`src/rtl/if_ctrl.sv`:
```
// ---------------------------------------------------------------------------
// if_ctrl -- IF-stage front-end controller
//
// Merges the ID hazard and MEM stall into the IF freeze. Captures taken
// branches from EXE and turns each one into a redirect: one cycle of
// branchTaken, followed by flush for a fixed number of unfrozen cycles.
// A redirect that arrives while memory is busy is parked in HOLD until the
// stall clears. Two performance counters are also provided.
//
// Parameters
//   FLUSH_CYCLES      unfrozen cycles flush stays high per redirect (1..15)
// Ports
//   clk               clock, rising edge
//   rst               synchronous reset, active low
//   hazard            ID-stage data hazard (level)
//   mem_busy          memory-stage stall (level)
//   exe_branch_taken  branch resolved taken in EXE
//   exe_branch_addr   target of that branch
//   freeze            IF stall (combinational)
//   flush             IF/ID flush (registered)
//   branchTaken       IF PC redirect (registered)
//   branchAddr        redirect target (registered)
//   stall_cycles      cycles with freeze=1, saturating at 0xFFFF
//   branch_count      redirects issued, wrapping
// ---------------------------------------------------------------------------
module if_ctrl #(
  parameter int unsigned FLUSH_CYCLES = 2
) (
  input  logic        clk,
  input  logic        rst,
  input  logic        hazard,
  input  logic        mem_busy,
  input  logic        exe_branch_taken,
  input  logic [31:0] exe_branch_addr,
  output logic        freeze,
  output logic        flush,
  output logic        branchTaken,
  output logic [31:0] branchAddr,
  output logic [15:0] stall_cycles,
  output logic [15:0] branch_count
);

  typedef enum logic [1:0] {
    ST_RUN      = 2'd0,
    ST_HOLD     = 2'd1,
    ST_REDIRECT = 2'd2,
    ST_FLUSH    = 2'd3
  } state_t;

  localparam logic [3:0] FCNT_INIT = 4'(FLUSH_CYCLES);

  state_t      state_r;
  logic [3:0]  fcnt_r;
  logic        flush_r;
  logic        taken_r;
  logic [31:0] addr_r;
  logic [15:0] stall_cnt_r;
  logic [15:0] branch_cnt_r;
  logic        freeze_s;

  // Freeze: a hazard is moot while the wrong path is being flushed, but a
  // memory stall always freezes IF.
  always_comb begin
    freeze_s = mem_busy | (hazard & ~flush_r);
  end

  // Controller state, flush counter, registered outputs and counters.
  // flush_r/taken_r are loaded together with the next state so that they
  // equal (state==REDIRECT|FLUSH) and (state==REDIRECT) in every cycle.
  always_ff @(posedge clk) begin
    if (!rst) begin
      state_r      <= ST_RUN;
      fcnt_r       <= 4'd0;
      flush_r      <= 1'b0;
      taken_r      <= 1'b0;
      addr_r       <= 32'd0;
      stall_cnt_r  <= 16'd0;
      branch_cnt_r <= 16'd0;
    end else begin
      if (freeze_s && (stall_cnt_r != 16'hFFFF)) begin
        stall_cnt_r <= stall_cnt_r + 16'd1;
      end

      case (state_r)
        ST_RUN: begin
          // Only a branch seen in RUN is on the correct path.
          if (exe_branch_taken) begin
            addr_r <= exe_branch_addr;
            fcnt_r <= FCNT_INIT;
            if (mem_busy) begin
              state_r <= ST_HOLD;
            end else begin
              state_r      <= ST_REDIRECT;
              flush_r      <= 1'b1;
              taken_r      <= 1'b1;
              branch_cnt_r <= branch_cnt_r + 16'd1;
            end
          end
        end

        ST_HOLD: begin
          // EXE is frozen and keeps re-presenting the same branch; ignore it.
          if (!mem_busy) begin
            state_r      <= ST_REDIRECT;
            flush_r      <= 1'b1;
            taken_r      <= 1'b1;
            branch_cnt_r <= branch_cnt_r + 16'd1;
          end
        end

        ST_REDIRECT: begin
          // The redirect cycle is the first of the FLUSH_CYCLES flush cycles.
          if (!mem_busy) begin
            fcnt_r  <= fcnt_r - 4'd1;
            taken_r <= 1'b0;
            if (fcnt_r == 4'd1) begin
              state_r <= ST_RUN;
              flush_r <= 1'b0;
            end else begin
              state_r <= ST_FLUSH;
            end
          end
        end

        ST_FLUSH: begin
          if (!mem_busy) begin
            fcnt_r <= fcnt_r - 4'd1;
            if (fcnt_r == 4'd1) begin
              state_r <= ST_RUN;
              flush_r <= 1'b0;
            end
          end
        end

        default: begin
          state_r <= ST_RUN;
          fcnt_r  <= 4'd0;
          flush_r <= 1'b0;
          taken_r <= 1'b0;
        end
      endcase
    end
  end

  assign freeze       = freeze_s;
  assign flush        = flush_r;
  assign branchTaken  = taken_r;
  assign branchAddr   = addr_r;
  assign stall_cycles = stall_cnt_r;
  assign branch_count = branch_cnt_r;

endmodule

```
`config.mk`:
```
export PLATFORM = asap7
export DESIGN_NAME = if_ctrl
export DESIGN_NICKNAME = d
export VERILOG_FILES = /design/src/rtl/if_ctrl.sv
export SDC_FILE = /design/constraint.sdc
export NUM_CORES = 1
export LEC_CHECK = 0
export ABC_AREA = 1
export BUFFER_PORTS_ARGS = -buffer_cell BUFx2_ASAP7_75t_R
export CORE_MARGIN = 1.2
export CORE_UTILIZATION = 34
export CORNER = TC
export DETAILED_ROUTE_END_ITERATION = 8
export PLACE_DENSITY = 0.57
export SYNTH_ARGS = -nofsm -noshare
export SYNTH_HDL_FRONTEND = slang
export SYNTH_SLANG_ARGS = --single-unit
```
`constraint.sdc`:
```
# times in ps, capacitances in fF
create_clock -name clk -period 700 [get_ports clk]
set_clock_uncertainty 15 [all_clocks]
set_input_delay 70 -clock clk [delete_from_list [all_inputs] [get_ports clk]]
set_output_delay 70 -clock clk [all_outputs]
set_load 2 [all_outputs]
```
==> results.py, run 1 <==
metrics = {
    "run_status": {
        "status": "completed",
    },
    "critical_path": {
        "critPathMaxStageDelay_ps": 84,
        "startpoint_type": "flop",
        "cp.required_ps": 735,
        "crit_family": "simple AND/OR/NAND/NOR gates",
        "crit_chain": "NAND2x1 > NOR2x2 > INVx2 > OA21x2 > NAND2x1 > AND3x1",
        "cp_max_fo": 36,
        "cp_slowest_cell": "INVx2",
        "crit_arrival_ps": 418,
        "crit_top_cell": "NAND2x1",
        "end_kind": "flop",
        "crit_buf_inv": 1,
        "path_class": "flop to flop",
    },
    "power": {
        "ir_worst_vdd_v": 0.00116,
        "power_leakage_uw": 0.0559,
        "p_per_area_nw_per_um2": 4560,
    },
    "sta": {
        "hold_viol": 0,
        "setup_violations": 0,
        "tns_ps": 0,
        "fmax_mhz": 2610,
        "rsz0062_at_grt": "false",
        "whs_ps": 12.8,
        "post-route-period-util_pct": 54.8,
        "relSlewSlack_pct": 39.5,
        "post-route-min-period_ps": 384,
        "tightest_slew_ps": 194,
        "final-max-slew-violation-count": 0,
    },
    "cells_and_area": {
        "multiInputGateArea_um2": 26.6,
        "n_fill_cell": 799,
        "mostFrequentLayoutCells": "BUFx2 (103), INVx1 (80), OA21x2 (75), DFFHQNx1 (72), NOR2x1 (50)",
        "diodes": 0,
        "regArea_um2": 21.0,
        "post-route-cell-area_um2": 63.5,
        "syn_to_final_growth_pct": 21.0,
        "final_common_cell": "BUFx2",
        "nNetsFinal": 571,
        "stdcell_count": 627,
        "drive_gt1_share_pct": 43.0,
    },
    "die": {
        "initial_core_util_pct": 34.9,
        "io_pins": 104,
        "die_y_um": 14.8,
        "rows": 45,
        "die_area_um2": 220,
        "core_area_um2": 150,
        "fp.dieW_um": 14.8,
    },
    "global_route": {
        "grt_pass1_wl_um": 1700,
        "grt_max_degree": 58,
        "grt_pass1_vias": 3683,
        "grt_usage_pct": 6.11,
        "overflow": 0,
    },
    "clock_tree": {
        "root_buffer": "BUFx4",
        "cts_tree": "built",
        "path_clk_slew_ps": 23,
        "cts-resized-gates": 0,
        "clockBufferDepth": 2,
        "cts_setup_buffers": 0,
        "clock-sinks": 72,
        "cts_buffers": 9,
        "htreeDepth": 3,
        "clock_latency_ps": 63,
        "cts_hold_buf": 0,
    },
    "route": {
        "dr_wl_m3_um": 429,
        "dr_wl_m4_um": 122,
        "wl_m2_um": 430,
        "vias": 3673,
        "detail_route.wl_per_cell_um": 1.66,
        "ant_nets": 0,
        "drt_wl_total_um": 1040,
        "first_pass_iters": 4,
        "routed.top_layer": "M5",
        "via_per_inst": 5.86,
        "drcViolationCount": 0,
        "drt_iter0_markers": 50,
    },
    "synthesis": {
        "synth_cells": 433,
        "yosysTopAreaCellShare_pct": 40.0,
        "synth-seq-cells": 72,
        "synth_top_cell_by_area": "DFFHQNx1",
        "synth.distinct_cells": 24,
        "synth_area_um2": 52.4,
        "yosysSeqAreaShare_pct": 40.0,
        "synthTopCellsByArea": "DFFHQNx1 (40%), OA21x2 (15%), NOR2x1 (8.3%), INVx1 (6.7%), NAND2x1 (6.2%)",
        "synth.avg_cell_area_um2": 0.121,
        "syn-num-nets": 470,
        "ys_warn_count": 1,
    },
    "min_path": {
        "worstHoldPathType": "input pin to flop",
    },
    "flow_run": {
        "maxCapViolCount": 0,
    },
    "placement": {
        "numPortBuffers": 103,
        "dp_hpwl_um": 806,
        "globalplace.congestion": 0.534,
        "dpl.cell_count": 613,
        "place_area_um2": 61.6,
    },
}
==> stage by stage <==
stage	util (%)	total power, uW	setup WS, ps
floorplan	-	188	438
global placement	41.0	203	297
detailed placement	41.0	203	295
CTS	42.3	292	318
global route	42.3	299	292
finish	42.3	289	316
==> path summary, 6_finish.rpt <==
kind / slack [ps] / to / cells past startpoint / start
worst max-delay path: 316 / fcnt_r[0] / 6 / state_r[0]
worst min-delay path: 13 / branchAddr[22] / 2 / exe_branch_addr[22]
worst max register to register: 316 / fcnt_r[0] / 6 / state_r[0]
worst min register to register: 45 / stall_cycles[10] / 1 / stall_cycles[10]
==> state kept, by name, summed over array words and instances, names as in the netlist <==
signal        flops
state_r           2
fcnt_r            4
branchTaken       1
branchAddr       32
flush             1
stall_cycles     16
branch_count     16
==> worst register-to-register path, delay by kind of cell (launching register included) <==
kind                   cells  stage delay, ps
and+or+nand+nor            4             141
buffers and inverters      1              88
DFF                        1              74
AOI/OAI and AO/OA          1              52
==> metal layers <==
metal | GRT usage [%] | vias to the layer above
M1 | - | 1556
M2 | 13.1 | 1866
M3 | 10.4 | 184
M4 | 3.82 | 67
M5 | 3.06 | 0
M6 | 0 | 0
M7 | 0 | -
==> power by group <==
| part | switching (uW) | leakage [uW] | internal, uW |
|---|---|---|---|
| combinational | 30.8 | 0.0374 | 28.3 |
| clock | 42.4 | 0.00245 | 49.0 |
| sequential | 4.75 | 0.0161 | 134 |
==> final cells by class <==
type | count | share of cell area [%]
inverters | 85 | 5.97
clock buffers | 13 | 2.82
repair buffers | 104 | 12.0
multi-input cells | 262 | 41.9
flip-flops and latches | 72 | 33.1
well taps | 90 | 4.13
clock inverters | 1 | 0.115
==> cells in the mapped netlist (all sizes together) <==
cell type and count:
NOR2 53, AOI211 4, AO21 7, NAND2 39, INV 85, OAI22 1, AND2 23, NAND3 6
OR2 1, OA21 75, AND3 9, AND4 4, NOR3 1, DFFHQN 72, OA211 1, BUF 14
XOR2 3, AOI21 18, OAI21 17
==> cell families after synthesis <==
group                  after synthesis  share of synthesized area, %
flip-flops                          72                          40.0
AND/OR/NAND/NOR                    136                          24.4
buffers and inverters               99                          9.23
XOR/XNOR                             3                         0.917
AO/OA/AOI/OAI                      123                          25.4
Note: power is estimated with default switching activity, not from simulation.
==> inputs of run 2 (changes only) <==
--- a/config.mk
+++ b/config.mk
@@ -11,7 +11,7 @@
 export CORE_UTILIZATION = 34
 export CORNER = TC
 export DETAILED_ROUTE_END_ITERATION = 8
-export PLACE_DENSITY = 0.57
+export PLACE_DENSITY = 0.58
 export SYNTH_ARGS = -nofsm -noshare
 export SYNTH_HDL_FRONTEND = slang
 export SYNTH_SLANG_ARGS = --single-unit
==> constraint.sdc (replaced) <==
# times in ps, capacitances in fF
create_clock -name clk -period 335 [get_ports clk]
set_clock_uncertainty 15 [all_clocks]
set_input_delay 33.5 -clock clk [delete_from_list [all_inputs] [get_ports clk]]
set_output_delay 33.5 -clock clk [all_outputs]
set_load 2 [all_outputs]
==> run 2 against run 1 <==
- setup slack worse by 260 ps
- cell area up 7.5%
- total power up 100%
- routed wire length up 4.3%
- die area unchanged
==> results.py, run 2 (synthesized netlist as in run 1, its figures left out) <==
metrics = {
    "clock_tree": {
        "root_buffer": "BUFx4",
        "cts_tree": "built",
        "cts_buffers": 9,
        "cts_setup_buffers": 0,
        "clock-sinks": 72,
        "clockBufferDepth": 2,
        "clock_latency_ps": 64,
        "cts-resized-gates": 0,
        "cts_hold_buf": 63,
        "htreeDepth": 3,
        "path_clk_slew_ps": 23,
    },
    "sta": {
        "relSlewSlack_pct": 48.8,
        "tns_ps": 0,
        "final-max-slew-violation-count": 0,
        "tightest_slew_ps": 164,
        "fmax_mhz": 3580,
        "setup_violations": 0,
        "post-route-period-util_pct": 83.4,
        "rsz0062_at_grt": "false",
        "hold_viol": 0,
        "post-route-min-period_ps": 279,
        "whs_ps": 4.05,
    },
    "die": {
        "die_area_um2": 220,
        "initial_core_util_pct": 34.9,
        "core_area_um2": 150,
        "io_pins": 104,
        "fp.dieW_um": 14.8,
        "die_y_um": 14.8,
        "rows": 45,
    },
    "critical_path": {
        "path_class": "flop to flop",
        "crit_family": "compound AO/OA/AOI/OAI gates",
        "end_kind": "flop",
        "cp.required_ps": 381,
        "crit_buf_inv": 1,
        "startpoint_type": "flop",
        "critPathMaxStageDelay_ps": 73,
        "crit_arrival_ps": 325,
        "crit_top_cell": "OA21x2",
        "worstSetupStartpoint": "state_r[0]",
        "crit_chain": "NAND2x1 > NOR2x2 > INVx2 > OA21x2 > AOI21x1 > OA21x2",
        "cp_slowest_cell": "DFFHQNx1",
        "r2r_start": "state_r[0]",
        "cp_max_fo": 22,
    },
    "global_route": {
        "grt_pass1_wl_um": 1770,
        "grt_max_degree": 57,
        "grt_pass1_vias": 4018,
        "overflow": 0,
        "grt_usage_pct": 6.33,
    },
    "cells_and_area": {
        "final_common_cell": "BUFx2",
        "syn_to_final_growth_pct": 30.1,
        "diodes": 0,
        "largest_reg_flops": 32,
        "nNetsFinal": 638,
        "fin_util_pct": 45.4,
        "mostFrequentLayoutCells": "BUFx2 (167), INVx1 (80), OA21x2 (75), DFFHQNx1 (72), NOR2x1 (50)",
        "drive_gt1_share_pct": 49.4,
    },
    "power": {
        "p_comb_share_pct": 23.3,
        "p_int_uw": 420,
        "clkPwrFrac_pct": 27.8,
        "switching_share_pct": 29.2,
        "ir_worst_vdd_v": 0.00214,
        "p_per_area_nw_per_um2": 8680,
        "power.total_uw": 592,
        "p_seq_share_pct": 48.9,
        "power_leakage_uw": 0.0603,
        "p_sw_uw": 173,
    },
    "run_status": {
        "status": "completed",
    },
    "route": {
        "vias": 3939,
        "drt_wl_total_um": 1090,
        "first_pass_iters": 2,
        "wl_m2_um": 446,
        "drt_iter0_markers": 42,
        "drcViolationCount": 0,
        "ant_nets": 0,
        "detail_route.wl_per_cell_um": 1.56,
        "dr_wl_m4_um": 116,
        "via_per_inst": 5.67,
        "dr_wl_m3_um": 471,
    },
    "min_path": {
        "worstHoldPathType": "input pin to flop",
        "hp-start": "exe_branch_taken",
    },
    "placement": {
        "dp_hpwl_um": 818,
        "numPortBuffers": 103,
        "globalplace.congestion": 0.545,
    },
    "flow_run": {
        "maxCapViolCount": 0,
    },
}
run 2: cell count changes in the layout (fill, tap and decap cells not counted):
cell | before | now
BUFx2 | 103 | 167
BUFx3 | 1 | 3
BUFx4f | 2 | 0
BUFx6f | 0 | 2
INVx5 | 0 | 2
BUFx24 | 1 | 0
INVx3 | 1 | 2
run 2: metrics by stage:
| stage | cells | setup slack [ps] | cell area, um^2 |
|---|---|---|---|
| floorplan | 433 | 73.5 | 52.4 |
| global placement | 617 | 60.5 | 62.1 |
| detailed placement | 617 | 56.1 | 62.1 |
| CTS | 695 | 53.3 | 68.2 |
| global route | 695 | 44.7 | 68.2 |
| finish | 695 | 55.6 | 68.2 |
run 2: final cells by class:
| type | instances | area, um^2 |
|---|---|---|
| sequential | 72 | 21.0 |
| clock buffer | 11 | 1.20 |
| fill | 794 | 82.0 |
| timing repair buffer | 171 | 12.7 |
| tap | 90 | 2.62 |
| multi-input combinational | 262 | 26.6 |
| inverter | 85 | 3.79 |
| clock inverter | 4 | 0.350 |
run 2: tightest hold or removal path, cell delays in order:
cell	delay (ps)
BUFx2	14
OA21x2	22
AO21x1	19
AOI21x1	9
run 2: worst paths after layout:
check | to | slack (ps) | cells past startpoint
max reg2reg | fcnt_r[1] | 56 | 6
min | branchTaken | 4 | 4
max | fcnt_r[1] | 56 | 6
min reg2reg | flush | 43 | 1
run 2: per-layer routing:
layer / share of wire [%] / track usage, % / up-vias
M1: - / - / 1691
M4: 11 / 3.81 / 62
M7: 0 / 0 / -
M6: 0 / 0 / 0
M3: 43 / 11.7 / 165
M5: 4.9 / 2.75 / 0
M2: 41 / 12.9 / 2021
run 2: power by group through the flow:
stage | clock network, uW | registers (uW) | logic, uW
final | 165 | 290 | 138
after CTS | 169 | 290 | 139
after global placement | 0 | 300 | 126
after global routing | 177 | 291 | 146
after detailed placement | 0 | 300 | 127
after floorplan | 0 | 299 | 93.9
==> inputs of run 3 (changes only) <==
--- a/config.mk
+++ b/config.mk
@@ -11,7 +11,7 @@
 export CORE_UTILIZATION = 34
 export CORNER = TC
 export DETAILED_ROUTE_END_ITERATION = 8
-export PLACE_DENSITY = 0.58
+export PLACE_DENSITY = 0.57
 export SYNTH_ARGS = -nofsm -noshare
 export SYNTH_HDL_FRONTEND = slang
 export SYNTH_SLANG_ARGS = --single-unit
==> constraint.sdc (replaced) <==
# times in ps, capacitances in fF
create_clock -name clk -period 262 [get_ports clk]
set_clock_uncertainty 15 [all_clocks]
set_input_delay 26.2 -clock clk [delete_from_list [all_inputs] [get_ports clk]]
set_output_delay 26.2 -clock clk [all_outputs]
set_load 2 [all_outputs]
==> run 3 against run 2 <==
- sequential share of layout area down 2.0 points
- routed wire length up 6.7%
- clock-buffer cell count up 1
- global-route usage up 0.50 points
- sequential power up 27%
- maximum frequency up 9.7%
- largest power group unchanged
- clock power up 53%
- core utilization up 3.1 points
- via count up 6.8%
- die area unchanged
==> results.py, run 3 (synthesized netlist as in run 1, its figures left out) <==
metrics = {
    "run_status": {
        "status": "completed",
    },
    "die": {
        "die_y_um": 14.8,
        "core_area_um2": 150,
        "io_pins": 104,
        "die_area_um2": 220,
        "initial_core_util_pct": 34.9,
        "fp.dieW_um": 14.8,
        "rows": 45,
    },
    "power": {
        "ir_worst_vdd_v": 0.00359,
        "p_per_area_nw_per_um2": 11200,
        "power_leakage_uw": 0.0666,
    },
    "placement": {
        "dp_hpwl_um": 813,
        "dpl.cell_count": 632,
        "numPortBuffers": 103,
        "globalplace.congestion": 0.540,
        "place_area_um2": 63.5,
    },
    "cells_and_area": {
        "post-route-cell-area_um2": 72.9,
        "drive_gt1_share_pct": 53.7,
        "mostFrequentLayoutCells": "BUFx2 (201), INVx1 (80), OA21x2 (75), DFFHQNx1 (72), NOR2x1 (49)",
        "regArea_um2": 21.0,
        "multiInputGateArea_um2": 26.7,
        "n_fill_cell": 746,
        "largest_reg_flops": 32,
        "final_common_cell": "BUFx2",
        "diodes": 0,
        "fin_util_pct": 48.5,
        "syn_to_final_growth_pct": 39.0,
        "stdcell_count": 749,
        "nNetsFinal": 691,
    },
    "route": {
        "drt_iter0_markers": 62,
        "drcViolationCount": 0,
        "drt_wl_total_um": 1160,
        "via_per_inst": 5.62,
        "vias": 4206,
        "ant_nets": 0,
        "first_pass_iters": 2,
        "detail_route.wl_per_cell_um": 1.55,
    },
    "global_route": {
        "grt_pass1_wl_um": 1890,
        "grt_max_degree": 57,
        "grt_pass1_vias": 4162,
        "overflow": 0,
        "grt_usage_pct": 6.83,
    },
    "critical_path": {
        "path_class": "flop to flop",
        "cp.required_ps": 300,
        "worstSetupStartpoint": "state_r[0]",
        "cp_max_fo": 33,
        "startpoint_type": "flop",
        "crit_arrival_ps": 293,
        "r2r_start": "state_r[0]",
        "end_kind": "flop",
    },
    "sta": {
        "fmax_mhz": 3930,
        "rsz0062_at_grt": "false",
        "whs_ps": 6.37,
        "final-max-slew-violation-count": 0,
        "tightest_slew_ps": 126,
        "post-route-period-util_pct": 97.2,
        "relSlewSlack_pct": 60.6,
        "tns_ps": 0,
        "hold_viol": 0,
        "post-route-min-period_ps": 255,
        "setup_violations": 0,
    },
    "clock_tree": {
        "path_clk_slew_ps": 25,
        "htreeDepth": 3,
        "clock-sinks": 72,
        "clockBufferDepth": 2,
        "cts_buffers": 9,
        "cts_tree": "built",
        "clock_latency_ps": 65,
        "root_buffer": "BUFx4",
    },
    "min_path": {
        "worstHoldPathType": "input pin to flop",
        "hp-start": "hazard",
    },
    "flow_run": {
        "maxCapViolCount": 0,
    },
}
run 3: worst paths after layout:
kind / end / slack [ps] / cells after the start
worst min register to register: flush / 43 / 1
worst min-delay path: stall_cycles[4] / 6 / 6
worst max register to register: branchAddr[24] / 7 / 5
worst max-delay path: branchAddr[24] / 7 / 5
run 3: critical path, stage by stage, from the launching register on:
cell and delay [ps]:
DFFHQNx1 67, NAND2x1 22, NOR2x2 19, BUFx3 49
OA21x2 38, OA21x2 22
run 3: cell type report:
cell class / instances / area share [%]
timing repair buffer: 224 / 23.1
tap: 90 / 3.60
clock buffer: 12 / 2.18
multi-input combinational: 262 / 36.6
clock inverter: 4 / 0.540
inverter: 85 / 5.20
sequential: 72 / 28.8
run 3: per-stage QoR:
step	total power, uW	setup slack [ps]
global placement	549	7.05
finish	816	7.26
detailed placement	550	2.55
global route	842	0.113
CTS	819	6.15
floorplan	503	0.495
run 3: layer usage:
layer	part of all wire (%)	wire [um]	vias to the layer above	global-route usage, %
M1	-	-	1798	-
M2	40	467	2159	14.1
M3	45	518	195	12.9
M4	11	124	54	4.26
M5	4.2	49	0	2.35
M6	0	0	0	0
M7	0	0	-	0
run 3: power breakdown:
group / internal [uW] / switching, uW
clock: 123 / 130
combinational: 101 / 92.9
sequential: 358 / 11.8
run 3: repair_timing:
item                                   4_1_cts  5_1_grt
hold buffers                                98        0
pin swaps                                    1        0
endpoints found under the hold margin       39        0
resized for setup                            0        1
gates cloned                                 0        0
setup endpoints to repair                    1        2
setup buffers                                1        2
